--- src/rtl/park_pkg.sv ---
// Shared parking types: time width, time type and the reserved "no car" stamp.
// Reused by slot_entry_tracker, ccost and billing.
package park_pkg;

    localparam int TIME_W = 8;

    typedef logic [TIME_W-1:0] park_time_t;

    localparam park_time_t NO_CAR_TIME = '0;
    localparam park_time_t MIN_STAMP   = park_time_t'(1);

    // Time 0 is reserved for "no car", so an entry at 0 is recorded as 1.
    function automatic park_time_t to_stamp(input park_time_t t);
        return (t == NO_CAR_TIME) ? MIN_STAMP : t;
    endfunction

endpackage

--- src/rtl/park_time_base.sv ---
// Parking time base: prescaler of TICK_DIV cycles driving an 8-bit wrapping
// time counter. tick_o flags the cycle in which the counter advances.
module park_time_base
    import park_pkg::*;
#(
    parameter int TICK_DIV = 100
) (
    input  logic       clk,
    input  logic       reset,
    output logic       tick_o,
    output park_time_t current_time_o
);

    localparam int PW = (TICK_DIV > 1) ? $clog2(TICK_DIV) : 1;
    localparam logic [PW-1:0] TC = PW'(TICK_DIV - 1);

    logic [PW-1:0] presc_q, presc_d;
    park_time_t    time_q, time_d;

    assign tick_o         = (presc_q == TC);
    assign current_time_o = time_q;

    always_comb begin
        presc_d = tick_o ? '0 : presc_q + PW'(1);
        time_d  = tick_o ? time_q + park_time_t'(1) : time_q;
    end

    always_ff @(posedge clk or posedge reset) begin
        if (reset) begin
            presc_q <= '0;
            time_q  <= '0;
        end else begin
            presc_q <= presc_d;
            time_q  <= time_d;
        end
    end

endmodule

--- src/rtl/slot_entry_tracker.sv ---
// Parking slot table: allocates slots on entry, returns entry stamps on exit.
// Optional per-slot overstay flags are built when PARK_OVERSTAY_EN is defined.
module slot_entry_tracker
    import park_pkg::*;
#(
    parameter  int NUM_SLOTS      = 8,
    parameter  int TICK_DIV       = 100,
    parameter  int OVERSTAY_LIMIT = 200,
    localparam int SW             = $clog2(NUM_SLOTS)
) (
    input  logic          clk,
    input  logic          reset,
    input  logic          car_in,
    input  logic          car_out,
    input  logic [SW-1:0] out_slot,
    output logic [7:0]    current_time,
    output logic [7:0]    Entry_time,
    output logic          entry_ack,
    output logic          entry_reject,
    output logic [SW-1:0] slot_id,
    output logic          exit_err,
    output logic          full,
    output logic          empty
`ifdef PARK_OVERSTAY_EN
   ,output logic [NUM_SLOTS-1:0] overstay
`endif
);

    localparam logic [SW:0] NS = (SW + 1)'(NUM_SLOTS);

    logic       tick;
    park_time_t cur_time;

    park_time_base #(.TICK_DIV(TICK_DIV)) u_time_base (
        .clk           (clk),
        .reset         (reset),
        .tick_o        (tick),
        .current_time_o(cur_time)
    );

    logic [NUM_SLOTS-1:0] occ_q, occ_d;
    park_time_t           stamp_q [NUM_SLOTS];
    park_time_t           stamp_d [NUM_SLOTS];
    park_time_t           etime_q, etime_d;
    logic [SW-1:0]        slot_q, slot_d;
    logic                 ack_q, ack_d, rej_q, rej_d, err_q, err_d;
    logic                 full_q, full_d, empty_q, empty_d;

    logic          has_free;
    logic [SW-1:0] free_idx;
    logic          out_ok, exit_hit;

    // Priority pick works on pre-exit occupancy, so a slot freed this
    // cycle only becomes allocatable next cycle.
    always_comb begin
        has_free = 1'b0;
        free_idx = '0;
        for (int i = NUM_SLOTS - 1; i >= 0; i--) begin
            if (!occ_q[i]) begin
                has_free = 1'b1;
                free_idx = SW'(i);
            end
        end
    end

    assign out_ok   = ({1'b0, out_slot} < NS);
    assign exit_hit = car_out && out_ok && occ_q[out_slot];

    always_comb begin
        occ_d   = occ_q;
        stamp_d = stamp_q;
        etime_d = etime_q;
        slot_d  = slot_q;
        ack_d   = 1'b0;
        rej_d   = 1'b0;
        err_d   = 1'b0;
        if (car_out) begin
            if (exit_hit) begin
                etime_d           = stamp_q[out_slot];
                occ_d[out_slot]   = 1'b0;
                stamp_d[out_slot] = NO_CAR_TIME;
            end else begin
                err_d   = 1'b1;
                etime_d = NO_CAR_TIME;
            end
        end
        if (car_in) begin
            if (has_free) begin
                occ_d[free_idx]   = 1'b1;
                stamp_d[free_idx] = to_stamp(cur_time);
                slot_d            = free_idx;
                ack_d             = 1'b1;
            end else begin
                rej_d = 1'b1;
            end
        end
        full_d  = &occ_d;
        empty_d = ~|occ_d;
    end

    always_ff @(posedge clk or posedge reset) begin
        if (reset) begin
            occ_q   <= '0;
            etime_q <= NO_CAR_TIME;
            slot_q  <= '0;
            ack_q   <= 1'b0;
            rej_q   <= 1'b0;
            err_q   <= 1'b0;
            full_q  <= 1'b0;
            empty_q <= 1'b1;
            for (int i = 0; i < NUM_SLOTS; i++) stamp_q[i] <= NO_CAR_TIME;
        end else begin
            occ_q   <= occ_d;
            stamp_q <= stamp_d;
            etime_q <= etime_d;
            slot_q  <= slot_d;
            ack_q   <= ack_d;
            rej_q   <= rej_d;
            err_q   <= err_d;
            full_q  <= full_d;
            empty_q <= empty_d;
        end
    end

    assign current_time = cur_time;
    assign Entry_time   = etime_q;
    assign entry_ack    = ack_q;
    assign entry_reject = rej_q;
    assign slot_id      = slot_q;
    assign exit_err     = err_q;
    assign full         = full_q;
    assign empty        = empty_q;

`ifdef PARK_OVERSTAY_EN
    park_time_t           time_nx;
    logic [NUM_SLOTS-1:0] ovr_q, ovr_d;

    // Evaluated against post-update time and table so the flag lines up
    // with the current_time value presented alongside it.
    always_comb begin
        time_nx = tick ? cur_time + park_time_t'(1) : cur_time;
        for (int i = 0; i < NUM_SLOTS; i++) begin
            ovr_d[i] = occ_d[i] &&
                (int'(park_time_t'(time_nx - stamp_d[i])) >= OVERSTAY_LIMIT);
        end
    end

    always_ff @(posedge clk or posedge reset) begin
        if (reset) ovr_q <= '0;
        else       ovr_q <= ovr_d;
    end

    assign overstay = ovr_q;
`else
    logic unused_tick;
    assign unused_tick = tick;
`endif

endmodule
--- config.mk ---
export PLATFORM = ihp-sg13g2
export DESIGN_NAME = slot_entry_tracker
export DESIGN_NICKNAME = d
export VERILOG_FILES = /design/src/rtl/park_pkg.sv /design/src/rtl/park_time_base.sv /design/src/rtl/slot_entry_tracker.sv
export SDC_FILE = /design/constraint.sdc
export NUM_CORES = 1
export LEC_CHECK = 0
export BUFFER_PORTS_ARGS = -buffer_cell sg13g2_buf_2
export CORE_MARGIN = 35
export CORE_UTILIZATION = 60
export DETAILED_ROUTE_END_ITERATION = 7
export PLACE_DENSITY = 0.82
export SYNTH_ARGS = -nofsm -noshare
export SYNTH_HDL_FRONTEND = slang
export SYNTH_HIERARCHICAL = 1
export SYNTH_SLANG_ARGS = --single-unit
--- constraint.sdc ---
create_clock -name clk -period 2.75 [get_ports clk]
set_input_delay 0.275 -clock clk [delete_from_list [all_inputs] [get_ports clk]]
set_output_delay 0.275 -clock clk [all_outputs]
set_load 0.01 [all_outputs]
== Yosys cells after proc, flatten, opt, wreduce, memory -nomap -nowiden ==
Cells that the tools add are included.

* $add $sub $neg: 2
* Magnitude comparators: 8
* Equality and inequality tests: 1
* Mux-type cells: 47
* Bitwise gates (word level): 7
* Reductions and logical operators: 10

{| class="wikitable"
|+ Operator list
! cell !! count
|-
| 64-bit 2-to-1 mux || 4
|-
| 8-bit 2-to-1 mux || 10
|-
| 64-bit AND || 1
|-
| 64-bit bitwise mux || 1
|-
| 64-bit inverter || 1
|-
| 8-bit demux with 3-bit select || 2
|-
| 8-bit binary-select mux with 3-bit select || 1
|-
| 3-bit 2-to-1 mux || 8
|-
| 1-bit 2-to-1 mux || 17
|-
| 8-bit by 1-bit adder with 8-bit output, second input constant || 1
|-
| 8-bit AND || 1
|-
| 4-bit greater-or-equal comparator, second input constant || 2
|-
| 8-bit zero test || 1
|-
| 3-bit by 4-bit less-than comparator with 1-bit output, second input constant || 2
|-
| 4-bit by 1-bit less-than comparator with 1-bit output, second input constant || 2
|-
| 3-bit inverter with 4-bit output || 2
|-
| 8-bit inverter || 1
|-
| 8-bit OR || 1
|-
| 8-bit AND reduction || 1
|-
| 8-bit OR reduction || 1
|-
| 7-bit by 1-bit adder with 7-bit output, second input constant || 1
|-
| 7-bit equality test, second input constant || 1
|-
| 7-bit 2-to-1 mux || 1
|-
| 1-bit demux with 3-bit select || 2
|-
| 5 further kinds || 10
|}

* Bits in registers: 103
* Input bits: 7
* Output and inout port bits: 24
* Logic and storage cells: 93

== Longest topological paths before layout ==
Gate-level depths: netlist of run 1.

* Depth in word-level cells: 17
* Depth in mapped cells: 10
* Depth with buffers taken out: 6

== Hierarchy ==
The synthesis of run 1 kept the hierarchy.

{| class="wikitable"
|+ By module, submodules not included
! module !! instances !! cells an instance !! area each (um^2) !! sequential area each (um^2)
|-
| slot_entry_tracker || 1 || 452 || 8049.5 || 4311.0
|-
| park_time_base || 1 || 59 || 1246.5 || 734.8
|}

== Worst setup path after synthesis of run 1 ==
No wires, ideal clock.

* Kind: input to register
* Start: input port car_in
* End: register full_q (netlist: full)
* Library setup time: 0.136 ns
* Data arrival time: 1.176 ns
* Slack: 1.437 ns
* Cell stages on the path: 9
* Path through: buf_4 > nand3_1 > buf_2 > or4_1 > buf_4 > nor2_1 > nor2_1 > or2_1 > nor4_2

* Longest elaborated chain between the ends: 2

{| class="wikitable"
|+ Ends and longest elaborated chain
! element !! line !! RTL
|-
| start, declared || slot_entry_tracker.sv:13 || <nowiki>input logic car_in,</nowiki>
|-
| 8-bit 2-to-1 mux || slot_entry_tracker.sv:87 || <nowiki>if (car_in) begin</nowiki>
|-
| 8-bit AND reduction || slot_entry_tracker.sv:97 || <nowiki>full_d = &occ_d;</nowiki>
|-
| via full_d || slot_entry_tracker.sv:47 || <nowiki>logic full_q, full_d, empty_q, empty_d;</nowiki>
|-
| end signal, assigned || slot_entry_tracker.sv:120 || <nowiki>full_q <= full_d;</nowiki>
|-
| end, declared || slot_entry_tracker.sv:47 ||
|}

The timed path passes the listed nets, and every way through them passes these cells.
A chain may end at the register's enable or synchronous reset.

== Worst setup path after layout of run 1 ==
* Start: register occ_q[0]
* End: register full_q (netlist: full)

* Longest elaborated chain between the ends: 9
* Elaborated cells between the ends (all ways): 17
* Those cells by class: order compare (2); mux (10); bitwise (2); reduce/logical (3)

{| class="wikitable"
|+ Ends and longest elaborated chain
! element !! line !! RTL
|-
| start, declared || slot_entry_tracker.sv:41 || <nowiki>logic [NUM_SLOTS-1:0] occ_q, occ_d;</nowiki>
|-
| start signal, assigned || slot_entry_tracker.sv:103 || <nowiki>occ_q <= '0;</nowiki>
|-
| start signal, assigned || slot_entry_tracker.sv:113 || <nowiki>occ_q <= occ_d;</nowiki>
|-
| 3-bit 2-to-1 mux / 1-bit binary-select mux with 3-bit select (equally long branches) || slot_entry_tracker.sv:59, slot_entry_tracker.sv:67 ||
|-
| 3-bit by 4-bit less-than comparator with 1-bit output (implied by the code), or another cell as far along || slot_entry_tracker.sv:89 || <nowiki>occ_d[free_idx] = 1'b1;</nowiki>
|-
| 1-bit logical AND (on tied branches) || slot_entry_tracker.sv:89, slot_entry_tracker.sv:67 ||
|-
| 1-bit 2-to-1 mux (implied by the code) / 8-bit 2-to-1 mux (equally long branches) || slot_entry_tracker.sv:89, slot_entry_tracker.sv:78 ||
|-
| 1-bit demux with 3-bit select / 8-bit 2-to-1 mux (equally long branches) || slot_entry_tracker.sv:89, slot_entry_tracker.sv:77 ||
|-
| 8-bit OR (no source line) || -- ||
|-
| 8-bit 2-to-1 mux || slot_entry_tracker.sv:88 || <nowiki>if (has_free) begin</nowiki>
|-
| 8-bit 2-to-1 mux * || slot_entry_tracker.sv:87 ||
|-
| via occ_d[2] || slot_entry_tracker.sv:41 ||
|-
| 8-bit AND reduction * || slot_entry_tracker.sv:97 ||
|-
| via full_d || slot_entry_tracker.sv:47 ||
|}

Mark *: on every way through the listed nets, which the timed path passes. The rest lies on a longest branch. The select of a mux whose other input is x is not followed.

==> out/metrics.cfg, run 1 <==
[run_status]
violations=fanout limit
status=finished with violations

[cells_and_area]
n_fill_cell=728
drive_above_1_share_pct=10.5
syn_to_final_growth_pct=7.49
fin_area_um2=9990
nets=581
antenna-diode-count=0

[logic_synthesis]
yosysTopAreaCell=dfrbpq_1
synth_nets=518
synth-simple-area-share_pct=17.1
syn_area_per_cell_um2=18.2
synth_compound_area_share_pct=13.9
syn_inst=511
ys_seq_area_share_pct=54.3
synth_xor_area_share_pct=1.87
synth_area_um2=9300
yosysTopAreaCellShare_pct=54.3
synth_commonest_cells=dfrbpq_1 (103), inv_1 (49), nand2_1 (35), o21ai_1 (34)
synth_area_leaders=dfrbpq_1 (54%), a21o_1 (4.5%), o21ai_1 (3.3%), mux4_1 (3.3%), nor3_1 (3.2%)
synthFlopType=dfrbpq_1
synth_comb_area_leader=simple AND/OR/NAND/NOR gates
ys_ff_latch=103
yosysMostFrequentCell=dfrbpq_1
synth_warnings=4
ys_types=36
synth.area.mux_share_pct=6.01

[route]
viasPerCell=7.19
avgRoutedWirePerCell_um=31.1
wl_metal4_mm=1.21
ant_nets=0
metal2Wirelength_mm=9.39
first_iter_violations=342
vias=4175
wl_mm=18.1
drc=0
wl_metal3_mm=7.44
drtPass1Iterations=5

[worst_setup_path]
start_kind=flop
crit_path_top_delay_cell=nor2_1
cp_common_cell=buf_1
critPathBufInv=2
arrival_ns=1.79
reg2reg_slack_ns=1.16
worstPathRequired_ns=2.95
cpPeakStageDelay_ns=0.27
crit_path_end_kind=flop
cp_cell_sequence=buf_1 > nand3_1 > buf_1 > nor2_1 > a21o_1 > nand4_1 > nor4_2
crit_type=reg2reg
cp_max_fo=8
crit_family=simple AND/OR/NAND/NOR gates

[cts]
h-tree-depth=4
cts_resized=0
cts-root-buf=buf_4
path_clk_slew_ns=0.04
postCtsHoldBufs=0
numCtsBuffers=17
tritoncts=done
clock-sinks=103
clk_path_buf_depth=2
postCtsSetupBuffers=0
clock_latency_ns=0.34

[grt]
grt_max_degree=17
grt_pass1_wl_mm=28.4
grt-ovfl-total=0
antenna_found_initial=0
first_global_vias=4108
track_usage_pct=6.38

[floorplanning]
initial_core_util_pct=61.8
fp.coreArea_um2=15000
fp.dieH_um=194
fp-row-count=32
tap_cells=0
die_x_um=194
dieArea_um2=37800
ios=31

[timing]
max-slew-margin-rel_pct=83.6
fanout_violations=1
finalSetupViolCount=0
fin_skew_ns=0.00493
period_needed_ns=1.59
maxSlewViolCount=0
final_hold_viol_count=0
tns_ns=0
rsz0062_at_grt=no
post-route-period-util_pct=57.7
fmax_mhz=630
tightestPinTransition_ns=0.412

[pwr]
power_density_nw_per_um2=364
seq_power_share_pct=61.9
pwr-share-comb_pct=15.7
clockPowerShare_pct=22.4
switchingPower_mw=0.821
ir_drop_mv=6.89
switching_share_pct=22.5
intPower_mw=2.82
power_leakage_nw=367

[hold_path]
min_path_type=in2reg

[flow_run]
cap_violations=0

[placed_design]
hpwl_mm=14.0
io_buffers=30
place.gp.congestion=0.503
placed_area_um2=9550

[registers in the layout (all words and copies together), names as in the netlist]
signal,flops
Entry_time,8
empty,1
entry_ack,1
entry_reject,1
exit_err,1
full,1
occ_q,8
slot_id,3
stamp_q,64
u_time_base/current_time_o,8
u_time_base/presc_q,7
[per-stage QoR]
step | hold slack, ns | setup slack [ns] | utilization, % | power (mW) | instances
after floorplan | 0.246 | 0.746 | - | 2.68 | 511
after global routing | 0.0953 | 1.10 | 66.5 | 3.76 | 581
after global placement | 0.257 | 1.08 | 63.5 | 2.81 | 555
after CTS | 0.0969 | 1.22 | 66.5 | 3.64 | 581
final | 0.108 | 1.16 | 66.5 | 3.64 | 581
after detailed placement | 0.262 | 1.02 | 63.5 | 2.83 | 555
[power groups by stage]
stage / Combinational (mW) / Clock, mW / Sequential (mW)
6_report: 0.571 / 0.816 / 2.26
5_1_grt: 0.621 / 0.879 / 2.26
4_1_cts: 0.561 / 0.825 / 2.25
3_5_place_dp: 0.558 / 0 / 2.28
3_3_place_gp: 0.535 / 0 / 2.28
2_1_floorplan: 0.430 / 0 / 2.25
[final timing paths]
| kind | startpoint | cells past startpoint | endpoint |
|---|---|---|---|
| max | occ_q[0] | 7 | full |
| min | car_in | 2 | slot_id[2] |
| max reg2reg | occ_q[0] | 7 | full |
| min reg2reg | u_time_base/presc_q[0] | 1 | u_time_base/presc_q[0] |
| max in group asynchronous | reset | 5 | stamp_q[44] |
| min in group asynchronous | reset | 2 | stamp_q[54] |
[cell families after synthesis]
| logic type | count (synthesis) |
|---|---|
| flip-flops | 103 |
| AO/OA/AOI/OAI | 118 |
| multiplexers | 22 |
| XOR/XNOR | 12 |
| AND/OR/NAND/NOR | 172 |
| buffers and inverters | 84 |
[placed cells by master, fill, tap and decap left out, drive strengths merged, types with 7 or more instances in the layout]
cell    Yosys  layout
a221oi      7       7
mux2       14      14
and2       16      16
xnor2      10      10
a21o       33      33
nor2       27      27
mux4        8       8
dfrbpq    103     103
a21oi      18      18
inv        49      58
nand3      15      15
nor2b      10      10
nand2      36      36
nor3       33      33
o21ai      34      34
nand3b      9       9
a22oi      26      26
nand4       8       8
buf        35      96
[cell type report]
class	count	area [um^2]	area share [%]
clock buffers	17	392	3.92
flip-flops and latches	103	5050	50.5
clock inverters	9	49.0	0.490
inverters	49	267	2.67
repair buffers	79	630	6.30
multi-input cells	324	3610	36.1
[worst register-to-register path: stages, from the launching register on]
cell	delay (ns)
dfrbpq_1	0.21
buf_1	0.15
nand3_1	0.14
buf_1	0.23
nor2_1	0.27
a21o_1	0.17
nand4_1	0.15
nor4_2	0.13
[metal layers]
layer	global-route usage [%]	part of all wire, %	up-vias
Metal1	-	-	2006
Metal2	16.5	52	1970
Metal3	9.56	41	196
Metal4	0.169	6.7	3
Metal5	0	0.23	-
Power figures use the tool's default switching activity.
==> inputs of run 2 (changes only) <==
ABC_AREA = 1   (was not set)
CORE_UTILIZATION = 59   (was 60)
PLACE_DENSITY = 0.81   (was 0.82)
clock period = 1.6 ns   (was 2.75 ns; I/O delays follow)
==> run 2 against run 1 <==
Net effect: the run still ends with fanout limit unresolved; non-clock buffer count grew 8; via count shrank 0.17%; die area shrank 3.6%; sequential share of layout area grew 2.4 points; worst hold slack lost 0.088 ns; critical path type unchanged; critical endpoint is now stamp_q[22].
==> out/metrics.cfg, run 2 <==
[timing]
period_needed_ns=1.45
finalSetupViolCount=0
rsz0062_at_grt=no
tns_ns=0
fanout_violations=1
hold_ws_ns=0.0200
max-slew-margin-rel_pct=82.1
tightestPinTransition_ns=0.448
final_hold_viol_count=0
post-route-period-util_pct=90.7
maxSlewViolCount=0
fmax_mhz=689
fin_skew_ns=0.00475

[cells_and_area]
fin_area_um2=9540
final-seq-area_um2=5050
top_register=stamp_q
nets=599
multi_input_area_um2=3020
syn_to_final_growth_pct=10.4
layout_common_cells=dfrbpq_1 (103), nand3_1 (81), o21ai_1 (72), inv_1 (64), buf_1 (54)
post-route-util_pct=67.6
n_fill_cell=651
final_common_cell=dfrbpq_1
antenna-diode-count=0
drive_above_1_share_pct=12.4
largest_register_ffs=64

[grt]
first_global_vias=4088
grt-ovfl-total=0
track_usage_pct=6.40
grt_pass1_wl_mm=27.2
grt_max_degree=17
antenna_found_initial=0

[logic_synthesis]
synthFlopType=dfrbpq_1
synth_warnings=4
synth_nets=513
yosysTopAreaCell=dfrbpq_1
synth_commonest_cells=dfrbpq_1 (103), nand3_1 (81), o21ai_1 (72), inv_1 (56), nand2_1 (42)
synth_area_um2=8640
ys_types=27
ys_seq_area_share_pct=58.4
syn_area_per_cell_um2=17.1
syn_inst=506
synth_area_leaders=dfrbpq_1 (58%), nand3_1 (8.5%), o21ai_1 (7.6%), a22oi_1 (3.9%), inv_1 (3.5%)
yosysTopAreaCellShare_pct=58.4
ys_ff_latch=103
yosysMostFrequentCell=dfrbpq_1

[floorplanning]
fp.dieH_um=191
tap_cells=0
initial_core_util_pct=61.2
dieArea_um2=36500
die_x_um=191
fp.coreArea_um2=14100
ios=31
fp-row-count=31

[cts]
clock-sinks=103
numCtsBuffers=17
h-tree-depth=4
cts-root-buf=buf_4
clock_latency_ns=0.34
path_clk_slew_ns=0.04
clk_path_buf_depth=2
tritoncts=done

[worst_setup_path]
cp_max_fo=8
crit_path_end_kind=flop
worstPathRequired_ns=1.80
start_kind=flop
r2r_cells=10
crit_type=reg2reg
arrival_ns=1.65

[pwr]
power_density_nw_per_um2=665
intPower_mw=4.93
seq_power_share_pct=62.8
power_leakage_nw=343
switchingPower_mw=1.41
pwr-share-comb_pct=15.3
switching_share_pct=22.3
fin_total_pwr_mw=6.35
ir_drop_mv=8.47
clockPowerShare_pct=21.9

[placed_design]
place.gp.congestion=0.519
placed_area_um2=9080
hpwl_mm=13.3
io_buffers=30

[run_status]
status=finished with violations
violations=fanout limit

[route]
ant_nets=0
drtPass1Iterations=4
drc=0
first_iter_violations=212
wl_mm=17.3
avgRoutedWirePerCell_um=28.8
vias=4168
viasPerCell=6.96

[hold_path]
whs_path_depth=3
min_path_type=in2reg

[flow_run]
cap_violations=0

==> run 2: cell types whose count changed after synthesis, moves of 9 or more <==
cell     previous run  this run
a21o_1             33         1
and2_1             15         3
buf_1              14         5
mux2_1             14         0
nand3_1            15        81
nor3_1             33         5
o21ai_1            34        72
==> run 2: timing repair <==
item                                   4_1_cts  5_1_grt
setup buffers                                0        0
endpoints found under the hold margin        1        0
hold buffers                                 1        0
gates resized for setup                      0        0
==> run 2: per-stage QoR <==
stage / instances / setup WS, ns
6_report: 599 / 0.148
5_1_grt: 599 / 0.00851
4_1_cts: 599 / 0.177
3_5_place_dp: 572 / 0.128
3_3_place_gp: 572 / 0.131
2_1_floorplan: 506 / 0.394
==> run 2: final timing paths <==
path	slack [ns]	start	endpoint
worst max register to register	0.15	occ_q[0]	stamp_q[22]
min in group asynchronous	0.08	reset	stamp_q[20]
worst max-delay path	0.15	occ_q[0]	stamp_q[22]
max in group asynchronous	0.99	reset	stamp_q[3]
worst min register to register	0.28	u_time_base/presc_q[1]	u_time_base/presc_q[1]
worst min-delay path	0.02	car_in	entry_reject
==> run 2: per-layer routing <==
metal / track usage (%) / wire [um] / vias up
Metal2: 15.3 / 8220 / 1964
Metal3: 10.2 / 7660 / 194
Metal4: 0.692 / 1380 / 0
Metal1: - / - / 2010
Metal5: 0 / 0 / -
==> run 2: cell type report <==
cell class / count / area share, %
inverter: 59 / 3.44
sequential: 103 / 52.9
timing repair buffer: 87 / 7.38
multi-input combinational: 324 / 31.7
clock inverter: 9 / 0.514
clock buffer: 17 / 4.11
==> run 2: power by group through the flow <==
stage | combinational, mW | sequential [mW] | clock [mW]
3_3_place_gp | 0.924 | 4.01 | 0
2_1_floorplan | 0.638 | 4.00 | 0
3_5_place_dp | 0.945 | 4.02 | 0
6_report | 0.970 | 3.99 | 1.39
4_1_cts | 0.956 | 3.99 | 1.41
5_1_grt | 1.08 | 4.00 | 1.49
==> run 2: critical path, stage by stage (launching register included) <==
cell      delay [ns]
dfrbpq_1        0.18
buf_1           0.13
nand3_1         0.07
nand2_1         0.06
nor2_1          0.09
nand2_2         0.12
buf_1           0.12
nand3_1         0.08
buf_1           0.24
nand3_1         0.15
o21ai_1         0.07
==> run 2: cells by family (layout without fill, tap and decap cells) <==
kind of cell | Yosys count | count (layout) | synth area share [%]
flops | 103 | 103 | 58.4
buf+inv | 79 | 172 | 6.62
compound gates | 125 | 125 | 14.3
simple gates | 192 | 192 | 19.5
xor+xnor | 7 | 7 | 1.18
==> inputs of run 3 (changes only) <==
CELL_PAD_IN_SITES_DETAIL_PLACEMENT = 0   (was not set)
CELL_PAD_IN_SITES_GLOBAL_PLACEMENT = 1   (was not set)
CORE_UTILIZATION = 48   (was 59)
PLACE_DENSITY = not set   (was 0.81)
PLACE_DENSITY_LB_ADDON = 0.1   (was not set)
==> run 3 against run 2 <==
Net effect: the run still ends with fanout limit unresolved; critical path depth did not move; sequential power about the same; combinational power about the same; clock power hardly changed; first-iteration DRC count rose by 2.8%; worst setup slack got worse by 0.0077 ns; worst hold slack improved by 0.19 ns; design area increased by 0.59%; critical path type unchanged; critical endpoint is now full; largest power group unchanged.
==> out/metrics.cfg, run 3 (synthesis gave the netlist of run 2 again) <==
[route]
drc=0
drtPass1Iterations=4
vias=4039
avgRoutedWirePerCell_um=30.5
first_iter_violations=218
wl_mm=18.4
ant_nets=0
viasPerCell=6.71

[timing]
tns_ns=0
fanout_violations=1
final_hold_viol_count=0
fin_skew_ns=0.00649
tightestPinTransition_ns=0.442
maxSlewViolCount=0
hold_ws_ns=0.210
post-route-period-util_pct=91.2
finalSetupViolCount=0
fmax_mhz=685
max-slew-margin-rel_pct=82.4
period_needed_ns=1.46

[pwr]
pwr-share-comb_pct=15.6
clockPowerShare_pct=22.1
fin_total_pwr_mw=6.43
power_density_nw_per_um2=670
intPower_mw=4.95
power_leakage_nw=521
seq_power_share_pct=62.3
switchingPower_mw=1.48
ir_drop_mv=5.13
switching_share_pct=23.0

[cts]
clk_path_buf_depth=2
tritoncts=done
h-tree-depth=4
cts-root-buf=buf_4
clock_latency_ns=0.34
clock-sinks=103
numCtsBuffers=17
path_clk_slew_ns=0.04

[cells_and_area]
syn_to_final_growth_pct=11.1
largest_register_ffs=64
antenna-diode-count=0
nets=602
top_register=stamp_q
layout_common_cells=dfrbpq_1 (103), nand3_1 (81), o21ai_1 (72), inv_1 (61), buf_1 (56)
n_fill_cell=952
drive_above_1_share_pct=13.6
final_common_cell=dfrbpq_1

[floorplanning]
fp-row-count=34
ios=31
initial_core_util_pct=50.2
tap_cells=0
dieArea_um2=41700
fp.coreArea_um2=17200
die_x_um=204
fp.dieH_um=204

[hold_path]
min_path_type=in2async

[grt]
first_global_vias=4062
grt_pass1_wl_mm=28.0
antenna_found_initial=0
grt-ovfl-total=0
grt_max_degree=17
track_usage_pct=5.85

[placed_design]
place.gp.congestion=0.498
hpwl_mm=13.8
io_buffers=30

[worst_setup_path]
crit_type=reg2reg
crit_path_end_kind=flop
worstPathRequired_ns=1.82
cp_max_fo=6
start_kind=flop
arrival_ns=1.68

[flow_run]
cap_violations=0

[run_status]
status=finished with violations
violations=fanout limit

run 3: routing by layer:
metal / track usage, % / vias up / routed length (um)
Metal5: 0 / - / 21
Metal4: 0.0310 / 2 / 355
Metal3: 10.3 / 65 / 8930
Metal2: 13.3 / 1953 / 9070
Metal1: - / 2019 / -
run 3: path summary, 6_finish.rpt:
path	start	end	slack (ns)	cells past startpoint
max in group asynchronous	reset	stamp_q[35]	0.98	4
min in group clk	out_slot[0]	occ_q[4]	0.23	5
hold / removal	reset	u_time_base/presc_q[1]	0.21	2
setup / recovery	occ_q[0]	full	0.14	10
hold reg to reg	u_time_base/presc_q[0]	u_time_base/presc_q[0]	0.28	1
setup reg to reg	occ_q[0]	full	0.14	10
run 3: through the flow:
stage,worst slack (ns),std cells,utilization (%),area [um^2]
3_5_place_dp,0.0926,571,52.7,9070
5_1_grt,-0.000940,602,55.7,9590
2_1_floorplan,0.394,506,-,8640
4_1_cts,0.0670,599,55.5,9550
6_report,0.141,602,55.7,9590
3_3_place_gp,0.0915,571,52.7,9070
run 3: critical path: stages (launching register included):
cell and delay [ns]:
dfrbpq_1 0.28, nand2_1 0.11, nor2_1 0.12, nand3_1 0.15, nand2b_1 0.16, a21oi_2 0.14
buf_1 0.14, a21oi_2 0.06, nor2_1 0.07, nand2_1 0.06, nor2_1 0.05
run 3: power groups by stage:
| stage | Clock, mW | Combinational (mW) | Sequential, mW |
|---|---|---|---|
| floorplan | 0 | 0.638 | 4.00 |
| global placement | 0 | 0.929 | 4.05 |
| detailed placement | 0 | 0.942 | 4.05 |
| CTS | 1.44 | 0.950 | 4.01 |
| global route | 1.53 | 1.10 | 4.03 |
| finish | 1.42 | 1.00 | 4.01 |
run 3: layout make-up:
type / instances / area, um^2 / area share (%)
Clock buffer: 17 / 392 / 4.08
Clock inverter: 9 / 49.0 / 0.511
Inverter: 59 / 334 / 3.48
Multi-Input combinational cell: 324 / 3040 / 31.7
Sequential cell: 103 / 5050 / 52.6
Timing Repair Buffer: 90 / 735 / 7.66
run 3: repair_timing:
action / in CTS / in global routing
hold buffers: 2 / 0
hold endpoints to repair: 3 / 0
setup buffers: 0 / 3
setup endpoints to repair: 0 / 24
resized for setup: 0 / 8
